$ cat src/rtl/apb_gpio_param.sv
// apb_gpio_param: parametrised APB GPIO slave with per-pin output enable, AUX output mux,
// input synchroniser and per-pin edge/level interrupts.
// Optional feature macro: GPIO_DEBOUNCE_EN adds register 0x28 DBEN and a per-pin input debounce filter.
// Ports:
//   pclk, preset          APB clock, asynchronous active-low reset
//   psel, penable, pwrite APB control
//   paddr, pwdata         byte address (paddr[5:2] decoded), write data
//   pready, prdata, pslverr  transfer complete, read data, error (valid while pready)
//   aux_in                alternate output sources selected per pin by AUX
//   gpio_in               asynchronous pad inputs
//   gpio_out, gpio_oe     pad output data and output enable
//   irq                   interrupt request
module apb_gpio_param #(
    parameter int GPIO_W      = 32,
    parameter int SYNC_STAGES = 2,
    parameter int WAIT_STATES = 0,
    parameter int DB_CYCLES   = 4
) (
    input  logic              pclk,
    input  logic              preset,
    input  logic              psel,
    input  logic              penable,
    input  logic              pwrite,
    input  logic [31:0]       paddr,
    input  logic [31:0]       pwdata,
    input  logic [GPIO_W-1:0] aux_in,
    input  logic [GPIO_W-1:0] gpio_in,
    output logic              pready,
    output logic [31:0]       prdata,
    output logic              pslverr,
    output logic [GPIO_W-1:0] gpio_out,
    output logic [GPIO_W-1:0] gpio_oe,
    output logic              irq
);
    logic [2:0]        cnt;
    logic [3:0]        idx;
    logic              hit, wr;
    logic [31:0]       rd;
    logic              gie;
    logic [GPIO_W-1:0] out_r, oe_r, inte_r, ptrig_r, aux_r, ints_r, both_r, level_r;
    logic [GPIO_W-1:0] sync_r [SYNC_STAGES];
    logic [GPIO_W-1:0] s_in, val, prev, ev, clr;
    logic              unused;

    assign unused = ^{paddr[31:6], paddr[1:0], pwdata};
    assign idx    = paddr[5:2];
    assign pready = psel & penable & (cnt == 3'(WAIT_STATES));
    assign wr     = pready & pwrite & hit;
    assign prdata = (pready && hit) ? rd : '0;
    assign pslverr = pready & ~hit;
    assign gpio_out = (aux_r & aux_in) | (~aux_r & out_r);
    assign gpio_oe  = oe_r;
    assign irq      = gie & |ints_r;
    assign s_in     = sync_r[SYNC_STAGES-1];
    assign clr      = (wr && idx == 4'h7) ? pwdata[GPIO_W-1:0] : '0;
    // LEVEL takes priority over BOTH, which takes priority over the single-edge mode.
    assign ev = (level_r & ~(val ^ ptrig_r))
              | (~level_r & both_r & (val ^ prev))
              | (~level_r & ~both_r & ((ptrig_r & val & ~prev) | (~ptrig_r & ~val & prev)));

`ifdef GPIO_DEBOUNCE_EN
    localparam int CW = $clog2(DB_CYCLES + 1);
    logic [GPIO_W-1:0] dben_r, filt;
    logic [CW-1:0]     db_cnt [GPIO_W];
    assign val = (dben_r & filt) | (~dben_r & s_in);
    // The counter tracks consecutive samples that differ from the filtered value;
    // the filter flips on the DB_CYCLES-th such sample.
    always_ff @(posedge pclk or negedge preset) begin
        if (!preset) begin
            filt <= '0;
            for (int i = 0; i < GPIO_W; i++) db_cnt[i] <= '0;
        end else begin
            for (int i = 0; i < GPIO_W; i++) begin
                if (s_in[i] == filt[i]) db_cnt[i] <= '0;
                else if (db_cnt[i] == CW'(DB_CYCLES - 1)) begin
                    filt[i]   <= s_in[i];
                    db_cnt[i] <= '0;
                end else db_cnt[i] <= db_cnt[i] + 1'b1;
            end
        end
    end
`else
    assign val = s_in;
`endif

    always_comb begin
        rd  = '0;
        hit = 1'b1;
        case (idx)
            4'h0: rd = 32'(val);
            4'h1: rd = 32'(out_r);
            4'h2: rd = 32'(oe_r);
            4'h3: rd = 32'(inte_r);
            4'h4: rd = 32'(ptrig_r);
            4'h5: rd = 32'(aux_r);
            4'h6: rd = {30'd0, |ints_r, gie};
            4'h7: rd = 32'(ints_r);
            4'h8: rd = 32'(both_r);
            4'h9: rd = 32'(level_r);
`ifdef GPIO_DEBOUNCE_EN
            4'ha: rd = 32'(dben_r);
`endif
            default: hit = 1'b0;
        endcase
    end

    always_ff @(posedge pclk or negedge preset) begin
        if (!preset) cnt <= '0;
        else if (!psel || pready) cnt <= '0;
        else if (penable) cnt <= cnt + 3'd1;
    end

    always_ff @(posedge pclk or negedge preset) begin
        if (!preset) begin
            for (int k = 0; k < SYNC_STAGES; k++) sync_r[k] <= '0;
            prev   <= '0;
            ints_r <= '0;
        end else begin
            sync_r[0] <= gpio_in;
            for (int k = 1; k < SYNC_STAGES; k++) sync_r[k] <= sync_r[k-1];
            prev   <= val;
            // A new event in the same cycle as a W1C clear keeps the bit set.
            ints_r <= (ints_r & ~clr) | (inte_r & ev);
        end
    end

    always_ff @(posedge pclk or negedge preset) begin
        if (!preset) begin
            out_r   <= '0;
            oe_r    <= '0;
            inte_r  <= '0;
            ptrig_r <= '0;
            aux_r   <= '0;
            both_r  <= '0;
            level_r <= '0;
            gie     <= 1'b0;
`ifdef GPIO_DEBOUNCE_EN
            dben_r  <= '0;
`endif
        end else if (wr) begin
            case (idx)
                4'h1: out_r   <= pwdata[GPIO_W-1:0];
                4'h2: oe_r    <= pwdata[GPIO_W-1:0];
                4'h3: inte_r  <= pwdata[GPIO_W-1:0];
                4'h4: ptrig_r <= pwdata[GPIO_W-1:0];
                4'h5: aux_r   <= pwdata[GPIO_W-1:0];
                4'h6: gie     <= pwdata[0];
                4'h8: both_r  <= pwdata[GPIO_W-1:0];
                4'h9: level_r <= pwdata[GPIO_W-1:0];
`ifdef GPIO_DEBOUNCE_EN
                4'ha: dben_r  <= pwdata[GPIO_W-1:0];
`endif
                default: ;
            endcase
        end
    end
endmodule

$ cat config.mk
export PLATFORM = asap7
export DESIGN_NAME = apb_gpio_param
export DESIGN_NICKNAME = d
export VERILOG_FILES = /design/src/rtl/apb_gpio_param.sv
export SDC_FILE = /design/constraint.sdc
export NUM_CORES = 1
export LEC_CHECK = 0
export ABC_AREA = 1
export BUFFER_PORTS_ARGS = -buffer_cell BUFx4_ASAP7_75t_R
export CORE_AREA = 1 1 23.7 23.9
export CORNER = TC
export CTS_CLUSTER_SIZE = 10
export DETAILED_ROUTE_END_ITERATION = 8
export DIE_AREA = 0 0 24.7 24.9
export PLACE_DENSITY = 0.8
export SLEW_MARGIN = 30
export SYNTH_ARGS = -nofsm -noshare
export SYNTH_HDL_FRONTEND = slang
export SYNTH_SLANG_ARGS = --single-unit
$ cat constraint.sdc
# times in ps, capacitances in fF
create_clock -name pclk -period 1000 [get_ports pclk]
set_input_delay 300 -clock pclk [delete_from_list [all_inputs] [get_ports pclk]]
set_output_delay 300 -clock pclk [all_outputs]
set_load 5 [all_outputs]
Yosys cells after proc, flatten, opt, wreduce, memory -nomap -nowiden. Index checks and enable logic that the tools add are counted.

Logic and storage cells: 81. Output and inout port bits: 99. Flip-flop bits (word level): 356. Input port bits: 133.

Bitwise gates (word level): 35. Muxes and demuxes: 6. Reduce and logical (&&, ||, !) cells: 17. Add/sub/neg operators: 1. Equal/unequal tests: 9.

Operator list (number): $and 32x32->32 (13); $pmux 32 s10 (1); $not 32->32 (8); $or 32x32->32 (5); $mux 32 (2); $xor 32x32->32 (2); $reduce_or 32->1 (1); $eq 4x3->1 const B (4); $reduce_and 2->1 (8); $reduce_or 10->1 (1); $eq 4x2->1 const B (2); $eq 4x4->1 const B (2); $and 1x1->1 (6); $mux 3 (2); $eq 4x1->1 const B (1); $logic_not 4->1 (1); $add 3x1->3 const B (1); $logic_not 3->1 (1); $logic_and 1x1->1 (2); $reduce_bool 2->1 (1); $logic_not 1->1 (1); $logic_or 1x1->1 (1); $mux 1 (1); $not 1->1 (1).

Logic depth before layout (Yosys ltp). Gate-level depths: netlist (run 1).

Depth after elaboration: 9. Depth in mapped cells: 9. Depth with buffers taken out: 8.

Least setup slack after synthesis (run 1). Ideal clock, no wire load.

Path kind: in2out. Start point: input port paddr[2]. End point: output port prdata[16]. Data required time: 700.0 ps. Stages on the path: 9. Path buffers: 1. Arrival time: 487.9 ps. Setup slack: 212.1 ps. Cells stage by stage: INVx2 > NOR2x2 > NAND2x2 > INVx4 > BUFx2 > NAND2x1 > NAND3x1 > NOR2x1 > AOI21x1.

Longest elaborated chain between the ends: 5. Elaborated cells on any way between the ends: 15. Those cells by class: eq/ne (9); mux (3); reduce/logical (3).

RTL lines: start, declared (line 24) `input logic [31:0] paddr,`; $eq 4x3->1, or another cell as far along (line 89) `case (idx)`; $reduce_or 10->1 (no source line); $mux 1 (line 89); $logic_and 1x1->1 (line 49) `assign prdata = (pready && hit) ? rd : '0;`; $mux 32 (*) (line 49); end, declared (line 29) `output logic [31:0] prdata,`.

Mark *: on every way between the ends. The rest lies on a longest branch, timed or not.

Final worst setup path (run 1). Same ends and word-level chain as after synthesis.

==> metrics.md, run 1 <==
| Metric | Value |
|---|---|
| Area of the die | `615 um^2` |
| Area delta synth->final | `19.4%` |
| I/O Pins | `232` |
| Grt ovf | `0` |
| Mapped Area | `276 um^2` |
| CTS max path bufs | `3` |
| Setup TNS | `0 ps` |
| Hold depth | `1` |
| Util after Layout | `0.642` |
| CP max stage cell | `NAND2x2` |
| Worst reg2reg path depth | `7` |
| Remaining DRCs | `0` |
| DR iter-0 viols | `385` |
| Worst setup startpoint | `paddr[2]` |
| Worst Hold Class | `register to register` |
| Chip width | `24.7 um` |
| Starting density of the core | `0.537` |
| Post-DR wirelength/cell | `2.46 um` |
| Minimum clock period | `921 ps` |
| RR Startpoint | `cnt[0]$_DFFE_PN0P_` |
| Core Rows | `84` |
| Netlist cell types | `32` |
| Diode count | `0` |
| Pwr dens | `3560 nW/um^2` |
| Lkg Pwr | `258 nW` |
| Routability cong. | `0.575` |
| Syn Inst Count | `1897` |
| Clock-pin slew on the worst setup and hold paths | `10 ps` |
| Final Skew | `9.52 ps` |
| Cts repair resizes | `0` |
| Die height | `24.9 um` |
| Worst skew pair latency | `94 ps` |
| Worst EP arrival | `621 ps` |
| Clk sinks | `356` |
| Core box area | `513 um^2` |
| Cts hold-fix bufs | `0` |
| Mean Syn Cell Area | `0.145 um^2` |
| Via Count | `19200` |
| Post-synthesis sequential area ratio | `0.490` |
| Outcome | `completed` |
| Max-slew headroom | `0.396` |
| Vias in the first global route | `17500` |
| Root buffer cell | `BUFx8` |
| IO buf count | `203` |
| Post-Route WL | `6460 um` |
| Setup Buffers After CTS | `0` |
| FF-to-FF End | `ptrig_r[10]$_DFFE_PN0P_` |
| Post-route clock period utilization | `0.921` |
| Vias/cell | `7.33` |
| Htree depth | `2` |
| Final ANT Viol Nets | `0` |
| Achievable Freq | `1090 MHz` |
| WHS Endpoint | `s_in[12]$_DFF_PN0_` |
| Slew @ Worst Pin | `193 ps` |
| Crit path launch type | `input port` |
| Max-slew violations | `0` |
| Critical Path Max Stage Delay | `64 ps` |
| Initial DRT Pass Iterations | `4` |
| Num CTS Buffers | `41` |
| Share of layout cells above drive strength 1 | `0.170` |
| Worst hold start | `sync_r[44]$_DFF_PN0_` |
| Buf/Inv on CP | `4` |
| Reg2Reg Setup Slack | `522 ps` |
| Max-Cap Viols | `0` |
| Hold Violations, Final | `0` |
| Critical path's top delay family | `simple AND/OR/NAND/NOR gates` |
| YS warnings | `1` |
| Crit Path Category | `input port to primary output` |
| Final setup viols | `0` |
| First-pass GRT wire length | `9760 um` |
| Ordered cell list for the critical path | `BUFx4 > INVx2 > NOR2x2 > NAND2x2 > INVx4 > NAND2x1 > NAND3x1 > NOR2x1 > AOI21x1 > BUFx4` |
| RSZ-0062 raised after global routing | `no` |
| Worst-path fanout max | `18` |
| Global Route Usage Sum | `0.127` |
| # fillers | `2540` |
| Required time worst endpoint | `700 ps` |
| Largest net degree at the start of global routing | `137` |
| Nets | `2590` |
| Post-synthesis register bit count | `356` |
| Critical Path End Type | `primary output` |
| Dpl hpwl | `4330 um` |
| Peak VDD IR | `1470 uV` |
| CP most frequent cell | `BUFx4` |
| CTS tree | `done` |
-- logic make-up (layout without fill, tap and decap cells) --
logic type                count (synthesis)  after routing  synth area share
other                                     1            356          0.000159
DFF                                     356            356             0.490
xor gates and xnor gates                 37             37            0.0215
AOI/OAI and AO/OA                       495            495             0.203
buffers and inverters                   360            566            0.0698
and+or+nand+nor                         648            648             0.216
-- synthesized netlist by cell type (all sizes together) --
cell | count | share of area
AOI22 | 7 | 0.0037
AO221 | 28 | 0.015
AO22 | 3 | 0.0014
OR2 | 5 | 0.0016
TIEHI | 1 | 0.00016
DFFASRHQN | 356 | 0.49
AND3 | 3 | 0.00095
NOR3 | 3 | 0.0017
OA21 | 63 | 0.023
NOR2 | 254 | 0.082
OR3 | 45 | 0.014
OAI21 | 194 | 0.082
XNOR2 | 28 | 0.016
AOI21 | 46 | 0.019
NAND2 | 299 | 0.097
AO21 | 126 | 0.040
AND2 | 9 | 0.0029
XOR2 | 9 | 0.0052
BUF | 80 | 0.025
NAND3 | 24 | 0.014
AOI221 | 17 | 0.013
INV | 280 | 0.045
OAI22 | 11 | 0.0058
AND4 | 6 | 0.0022
-- layer usage --
layer / track usage / vias to the layer above / part of all wire / routed length [um]
M1: - / 6786 / - / -
M3: 0.273 / 1527 / 0.52 / 3330
M2: 0.292 / 10800 / 0.31 / 2030
M5: 0.0250 / 0 / 0.026 / 171
M6: 0 / 0 / 0 / 0
M4: 0.0290 / 165 / 0.14 / 925
M7: 0 / - / 0 / 0
-- flip-flops by register name, summed over array words and instances, names as in the netlist --
signal   count
ints_r      32
prev        32
s_in        32
level_r     32
sync_r      32
aux_r       32
ptrig_r     32
gie          1
out_r       32
both_r      32
cnt          3
gpio_oe     32
inte_r      32
-- report_power, final --
| group | switching, W | total (W) | internal (W) | leakage, nW |
|---|---|---|---|---|
| combinational | 0.000164 | 0.000294 | 0.000129 | 176 |
| sequential | 0.0000449 | 0.000445 | 0.000400 | 62.0 |
| clock | 0.000170 | 0.000433 | 0.000263 | 20.1 |
| total | 0.000379 | 0.00117 | 0.000793 | 258 |
-- through the flow --
step                      power [W]  std cells  instance area [um^2]  hold slack [ps]  setup WS, ps
after floorplan            0.000664       2252                   291             46.6           212
after detailed placement   0.000742       2573                   314             47.2          88.4
final                       0.00117       2626                   329             41.3          78.7
after CTS                   0.00117       2617                   327             41.2          87.9
after global placement     0.000737       2567                   313             47.0          92.2
after global routing        0.00120       2626                   329             43.7          71.5
-- cells in the final DEF (no fill, tap or decap), types with 4 or more instances in the layout --
master and instances:
DFFASRHQNx1 356, TIEHIx1 356, NAND2x1 291, INVx1 274, NOR2x1 249, BUFx4 202, OAI21x1 194, AO21x1 126
OA21x2 63, AOI21x1 46, OR3x1 45, BUFx16f 36, XNOR2x2 28, AO221x1 28, NAND3x1 24, AOI221x1 17
BUFx6f 16, BUFx3 12, OAI22x1 11, AND2x2 9, XOR2x2 9, NAND2x2 8, AOI22x1 7, AND4x1 6
OR2x2 5, NOR2x2 5, BUFx8 5, INVx2 4, BUFx10 4
-- worst max-delay path by stage --
stage	end	depth (start not counted)
after floorplan	prdata[16]	9
after global placement	prdata[22]	10
after detailed placement	prdata[30]	10
after CTS	prdata[30]	10
after global routing	prdata[16]	10
final	prdata[16]	10
-- worst register-to-register path, stage by stage, from the launching register on --
cell	delay, ps
DFFASRHQNx1	72
NAND2x1	29
NOR2x2	25
AND3x1	62
NAND2x1	121
BUFx6f	68
NAND2x1	57
OAI21x1	12
-- area by class of cell --
type | count | area [um^2] | share of cell area
Tie cell | 356 | 15.6 | 0.0473
Inverter | 280 | 12.4 | 0.0376
Tap cell | 168 | 4.90 | 0.0149
Clock inverter | 3 | 0.365 | 0.00111
Clock buffer | 41 | 12.4 | 0.0377
Sequential cell | 356 | 135 | 0.410
Timing Repair Buffer | 242 | 27.2 | 0.0825
Multi-Input combinational cell | 1180 | 121 | 0.369
(Power assumes the default switching activity.)
==> run 2, diff against run 1 <==
- CORE_AREA: 1 1 23.7 23.9 -> 1 1 28.8 29
- DIE_AREA: 0 0 24.7 24.9 -> 0 0 29.8 30
- PLACE_DENSITY: 0.8 -> 0.59
==> run 2 against run 1 <==
  * Non-clock buffer count up 4
  * Via count down 0.85%
  * Utilization down 21 points
  * Fmax up 1.6%
  * Cell count up 3.6%
  * First-iteration DRC count up 4.9%
  * Cell area up 0.58%
  * Clock power up 2%
  * Worst hold slack better by 2.0 ps
  * Flip-flop and latch count unchanged
  * Clock-buffer cell count up 1
==> metrics.md, run 2 (synthesis gave the netlist of run 1 again) <==
| Metric | Value |
|---|---|
| Outcome | `completed` |
| Initial DRT Pass Iterations | `4 (unchanged)` |
| Critical Path Max Stage Delay | `65 ps (about the same)` |
| Global Route Usage Sum | `0.0955 (-0.0312)` |
| Vias/cell | `7.01 (-4.3%)` |
| Slew @ Worst Pin | `214 ps (+20.7 ps)` |
| Setup TNS | `0 ps (unchanged)` |
| M4 wire len | `607 um (-34%)` |
| FF-to-FF End | `inte_r[27]$_DFFE_PN0P_` |
| Num CTS Buffers | `41 (unchanged)` |
| Worst Hold Class | `register to register` |
| Area of the die | `894 um^2 (+45%)` |
| Dpl cell area | `317 um^2 (+0.87%)` |
| Ordered cell list for the critical path | `BUFx4 > NOR2x2 > NAND2x1 > BUFx6f > NOR2x1 > OR3x1 > NOR2x1 > AOI21x1 > BUFx4` |
| Worst skew pair latency | `93 ps (about the same)` |
| Minimum clock period | `907 ps (-14.4 ps)` |
| Htree depth | `2 (unchanged)` |
| Final Skew | `8.40 ps (-1.12 ps)` |
| Routability cong. | `0.576 (+0.14%)` |
| Final ANT Viol Nets | `0 (unchanged)` |
| Final setup viols | `0 (unchanged)` |
| Hold Violations, Final | `0 (unchanged)` |
| Dpl hpwl | `4800 um (+11%)` |
| DR WL M3 | `3530 um (+6.2%)` |
| Required time worst endpoint | `700 ps (about the same)` |
| Max-Cap Viols | `0 (unchanged)` |
| Max-slew headroom | `0.332 (-0.0647)` |
| Max-slew violations | `0 (unchanged)` |
| P_sw | `0.000382 W (+0.81%)` |
| CP max stage cell | `NAND2x1` |
| Core box area | `772 um^2 (+50%)` |
| WHS Endpoint | `s_in[18]$_DFF_PN0_` |
| Cts hold-fix bufs | `0 (unchanged)` |
| Crit Path Category | `input port to primary output` |
| Post-Route WL | `7140 um (+11%)` |
| Worst EP arrival | `607 ps (-14 ps)` |
| Worst-path fanout max | `15 (-3)` |
| Diode count | `0 (unchanged)` |
| CTS tree | `done` |
| Die height | `30 um (+20%)` |
| Combinational share of power | `0.249 (-0.002)` |
| Setup Buffers After CTS | `0 (unchanged)` |
| Util after Layout | `0.429 (-0.213)` |
| Achievable Freq | `1100 MHz (+1.6%)` |
| Via Count | `19100 (-0.85%)` |
| First-pass GRT wire length | `10500 um (+7.2%)` |
| DRT M2 WL | `2800 um (+38%)` |
| Peak VDD IR | `1700 uV (+16%)` |
| Pwr dens | `3570 nW/um^2 (+0.18%)` |
| Final WS setup | `93.1 ps (+14.4 ps)` |
| Most frequent cells in the layout | `356 x DFFASRHQNx1, 356 x TIEHIx1, 291 x NAND2x1` |
| Remaining DRCs | `0 (unchanged)` |
| Worst reg2reg path depth | `8 (+1)` |
| Starting density of the core | `0.357 (-0.180)` |
| Nets | `2594 (+0.15%)` |
| Sequential share of power | `0.377 (-0.002)` |
| Worst hold start | `sync_r[50]$_DFF_PN0_` |
| Clk sinks | `356 (unchanged)` |
| Total Power Consumption | `0.00118 W (+0.76%)` |
| CTS max path bufs | `3 (unchanged)` |
| Clock-pin slew on the worst setup and hold paths | `11 ps (about the same)` |
| Share of layout cells above drive strength 1 | `0.172 (+0.00175)` |
| Cts repair resizes | `0 (unchanged)` |
| Vias in the first global route | `17100 (-2.3%)` |
| Clk network pwr share | `0.374 (+0.004)` |
| Pre-CTS setup slack | `101 ps (+12.5 ps)` |
| Post-DR wirelength/cell | `2.63 um (+6.8%)` |
| Chip width | `29.8 um (+21%)` |
| Area delta synth->final | `20.1%` |
| Core Rows | `103 (+23%)` |
| Internal | `0.000799 W (+0.73%)` |
| I/O Pins | `232 (unchanged)` |
| IO buf count | `203 (unchanged)` |
| Reg2Reg Setup Slack | `538 ps (+16 ps)` |
| Grt ovf | `0 (unchanged)` |
| Hold depth | `1 (unchanged)` |
| Lkg Pwr | `255 nW (-1.4%)` |
| Sw Share | `0.324 (about the same)` |
| Post-route clock period utilization | `0.907 (-0.0144)` |
| Crit path launch type | `input port` |
| RSZ-0062 raised after global routing | `no` |
| Largest net degree at the start of global routing | `140 (+2.2%)` |
| Root buffer cell | `BUFx8` |
| DR iter-0 viols | `404 (+4.9%)` |
| Critical Path End Type | `primary output` |
| Finished Cell Area | `331 um^2 (+0.58%)` |
| RR Startpoint | `cnt[0]$_DFFE_PN0P_` |
[run 2: worst max-delay path by stage]
| stage | from | endpoint | slack (ps) | cells after the start |
|---|---|---|---|---|
| 2_1_floorplan | paddr[2] | prdata[16] | 212 | 9 |
| 3_3_place_gp | paddr[4] | prdata[9] | 100 | 9 |
| 3_5_place_dp | paddr[2] | prdata[9] | 101 | 10 |
| 4_1_cts | paddr[2] | prdata[17] | 100 | 10 |
| 6_report | paddr[3] | prdata[11] | 93 | 9 |
| 5_1_grt | paddr[2] | prdata[17] | 85 | 10 |
[run 2: per-layer routing]
metal	GRT usage	vias to the layer above
M3	0.198	1056
M6	0	0
M7	0	-
M4	0.0186	180
M1	-	6794
M5	0.0199	4
M2	0.230	11000
[run 2: final cells by class]
class,count,area [um^2]
fill,3853,441
sequential,356,135
multi-input combinational,1180,121
timing repair buffer,246,26.0
tie,356,15.6
clock buffer,42,12.7
inverter,280,12.4
tap,258,7.52
clock inverter,2,0.452
[run 2: through the flow]
stage	instances	hold WS [ps]
2_1_floorplan	2252	46.6
3_3_place_gp	2671	47.4
3_5_place_dp	2673	46.9
4_1_cts	2717	42.4
5_1_grt	2720	45.1
6_report	2720	43.3
[run 2: power groups by stage]
stage               Sequential (W)  Combinational [W]  Clock [W]
finish                    0.000445           0.000295   0.000441
global route              0.000448           0.000309   0.000461
CTS                       0.000445           0.000295   0.000446
detailed placement        0.000451           0.000294          0
global placement          0.000450           0.000292          0
floorplan                 0.000443           0.000221          0
[run 2: critical path: cells and delay by family]
kind,cells,cell delay [ps]
simple gates,5,154
buf+inv,3,112
compound gates,1,13
==> run 3, diff against run 2 <==
- PLACE_DENSITY: 0.59 -> 0.51
==> run 3 against run 2 <==
  * Die area stayed put
  * Cell count is 0.55% higher
  * Global-route usage is 0.28 points higher
  * Worst hold slack better by 0.22 ps
  * First-iteration DRC count is 3.0% higher
  * Critical path depth is 1 higher
  * Combinational power hardly changed
  * Sequential share of layout area is 0.43 points lower
  * Fmax is 0.39% higher
  * Wire length is 3.5% higher
==> metrics.md, run 3 (synthesis gave the netlist of run 1 again) <==
| Metric | Value |
|---|---|
| Vias in the first global route | `17400 (+1.8%)` |
| Total Power Consumption | `0.00119 W (+0.91%)` |
| Core box area | `772 um^2 (unchanged)` |
| I/O Pins | `232 (unchanged)` |
| Area delta synth->final | `21.4%` |
| DR WL M3 | `3580 um (+1.3%)` |
| Die height | `30 um (unchanged)` |
| Setup Buffers After CTS | `0 (unchanged)` |
| Lkg Pwr | `264 nW (+3.6%)` |
| Final ANT Viol Nets | `0 (unchanged)` |
| Max-slew violations | `0 (unchanged)` |
| Worst EP arrival | `603 ps (-4 ps)` |
| CTS max path bufs | `3 (unchanged)` |
| First-pass GRT wire length | `10700 um (+2.7%)` |
| Outcome | `completed` |
| CP max stage cell | `NAND2x1` |
| Routability cong. | `0.552 (-4.0%)` |
| CTS tree | `done` |
| Starting density of the core | `0.357 (unchanged)` |
| M4 wire len | `620 um (+2.1%)` |
| RSZ-0062 raised after global routing | `no` |
| Setup TNS | `0 ps (unchanged)` |
| Critical Path Max Stage Delay | `66 ps (about the same)` |
| Hold_ws | `43.5 ps (+0.224 ps)` |
| DR iter-0 viols | `416 (+3.0%)` |
| Max-Cap Viols | `0 (unchanged)` |
| Cts hold-fix bufs | `0 (unchanged)` |
| Core Rows | `103 (unchanged)` |
| Initial DRT Pass Iterations | `4 (unchanged)` |
| Nets | `2608 (+0.54%)` |
| Crit Path Category | `input port to primary output` |
| Global Route Usage Sum | `0.0984 (+0.00282)` |
| Dpl hpwl | `5050 um (+5.2%)` |
| Pwr dens | `3560 nW/um^2 (-0.17%)` |
| Chip width | `29.8 um (unchanged)` |
| Diode count | `0 (unchanged)` |
| Hold depth | `1 (unchanged)` |
| Max-slew headroom | `0.408 (+0.0765)` |
| Ordered cell list for the critical path | `BUFx4 > INVx2 > NOR2x2 > NAND2x1 > BUFx6f > NOR2x1 > OR3x1 > NOR2x1 > AOI21x1 > BUFx4` |
| Htree depth | `2 (unchanged)` |
| Root buffer cell | `BUFx8` |
| Final Skew | `8.71 ps (+0.308 ps)` |
| Post-route clock period utilization | `0.903 (-0.00351)` |
| Final setup viols | `0 (unchanged)` |
| Cts repair resizes | `0 (unchanged)` |
| Post-Route WL | `7390 um (+3.5%)` |
| Worst skew pair latency | `95 ps (about the same)` |
| Num CTS Buffers | `41 (unchanged)` |
| Post-DR wirelength/cell | `2.70 um (+2.9%)` |
| Share of layout cells above drive strength 1 | `0.177 (+0.00501)` |
| Hold Violations, Final | `0 (unchanged)` |
| Worst-path fanout max | `15 (unchanged)` |
| Critical Path End Type | `primary output` |
| Most frequent cells in the layout | `356 x DFFASRHQNx1, 356 x TIEHIx1, 291 x NAND2x1` |
| Clk sinks | `356 (unchanged)` |
| Util after Layout | `0.434 (+0.00461)` |
| Required time worst endpoint | `700 ps (about the same)` |
| Grt ovf | `0 (unchanged)` |
| Crit path launch type | `input port` |
| Worst reg2reg path depth | `8 (unchanged)` |
| Via Count | `19400 (+1.5%)` |
| Worst Hold Class | `register to register` |
| Vias/cell | `7.08 (+0.94%)` |
| Achievable Freq | `1110 MHz (+0.39%)` |
| IO buf count | `203 (unchanged)` |
| Remaining DRCs | `0 (unchanged)` |
| DRT M2 WL | `3010 um (+7.7%)` |
| Area of the die | `894 um^2 (unchanged)` |
| Slew @ Worst Pin | `189 ps (-24.5 ps)` |
| Minimum clock period | `903 ps (-3.51 ps)` |
| Peak VDD IR | `1400 uV (-18%)` |
| Largest net degree at the start of global routing | `116 (-17%)` |
| Clock-pin slew on the worst setup and hold paths | `11 ps (about the same)` |
==> run 3: cell count changes in the layout (fill, tap and decap cells not counted) <==
cell | previous run | this run
BUFx6f | 4 | 10
BUFx12 | 2 | 3
CKINVDCx11 | 1 | 0
BUFx24 | 1 | 3
BUFx3 | 32 | 31
BUFx16f | 37 | 39
INVx8 | 0 | 1
BUFx10 | 3 | 4
BUFx12f | 2 | 6
==> run 3: final timing paths <==
| check | from | to | slack, ps |
|---|---|---|---|
| min in group asynchronous | preset | sync_r[35]$_DFF_PN0_ | 211 |
| max in group asynchronous | preset | sync_r[47]$_DFF_PN0_ | 614 |
| min | sync_r[40]$_DFF_PN0_ | s_in[8]$_DFF_PN0_ | 43 |
| max | paddr[2] | prdata[2] | 97 |
| max reg2reg | cnt[0]$_DFFE_PN0P_ | inte_r[24]$_DFFE_PN0P_ | 510 |
| min reg2reg | sync_r[40]$_DFF_PN0_ | s_in[8]$_DFF_PN0_ | 43 |
==> run 3: routing by layer <==
| layer | track usage | vias up | share of wire |
|---|---|---|---|
| M6 | 0 | 0 | 0.00014 |
| M7 | 0 | - | 0 |
| M3 | 0.200 | 1063 | 0.48 |
| M1 | - | 6823 | - |
| M5 | 0.0172 | 2 | 0.024 |
| M2 | 0.242 | 11300 | 0.41 |
| M4 | 0.0212 | 180 | 0.084 |
==> run 3: report_power, final <==
group / total [W] / internal, W / switching, W
registers: 0.000445 / 0.000400 / 0.0000456
logic: 0.000296 / 0.000131 / 0.000166
clock network: 0.000450 / 0.000276 / 0.000174
==> run 3: area by class of cell <==
| type | instances | area [um^2] |
|---|---|---|
| Multi-Input combinational cell | 1180 | 121 |
| Clock buffer | 43 | 13.1 |
| Tap cell | 258 | 7.52 |
| Tie cell | 356 | 15.6 |
| Timing Repair Buffer | 260 | 29.5 |
| Clock inverter | 2 | 0.219 |
| Fill cell | 4054 | 437 |
| Inverter | 280 | 12.4 |
| Sequential cell | 356 | 135 |
==> run 3: critical path: cells and delay by family <==
family	cells	cell delay (ps)
AND/OR/NAND/NOR	5	146
AO/OA/AOI/OAI	1	13
buffers and inverters	4	134
==> run 3: stage by stage <==
step / setup slack [ps] / instances / instance area (um^2)
2_1_floorplan: 212 / 2252 / 291
3_3_place_gp: 96.3 / 2673 / 317
3_5_place_dp: 96.6 / 2684 / 319
4_1_cts: 96.2 / 2729 / 333
5_1_grt: 82.3 / 2735 / 335
6_report: 96.6 / 2735 / 335
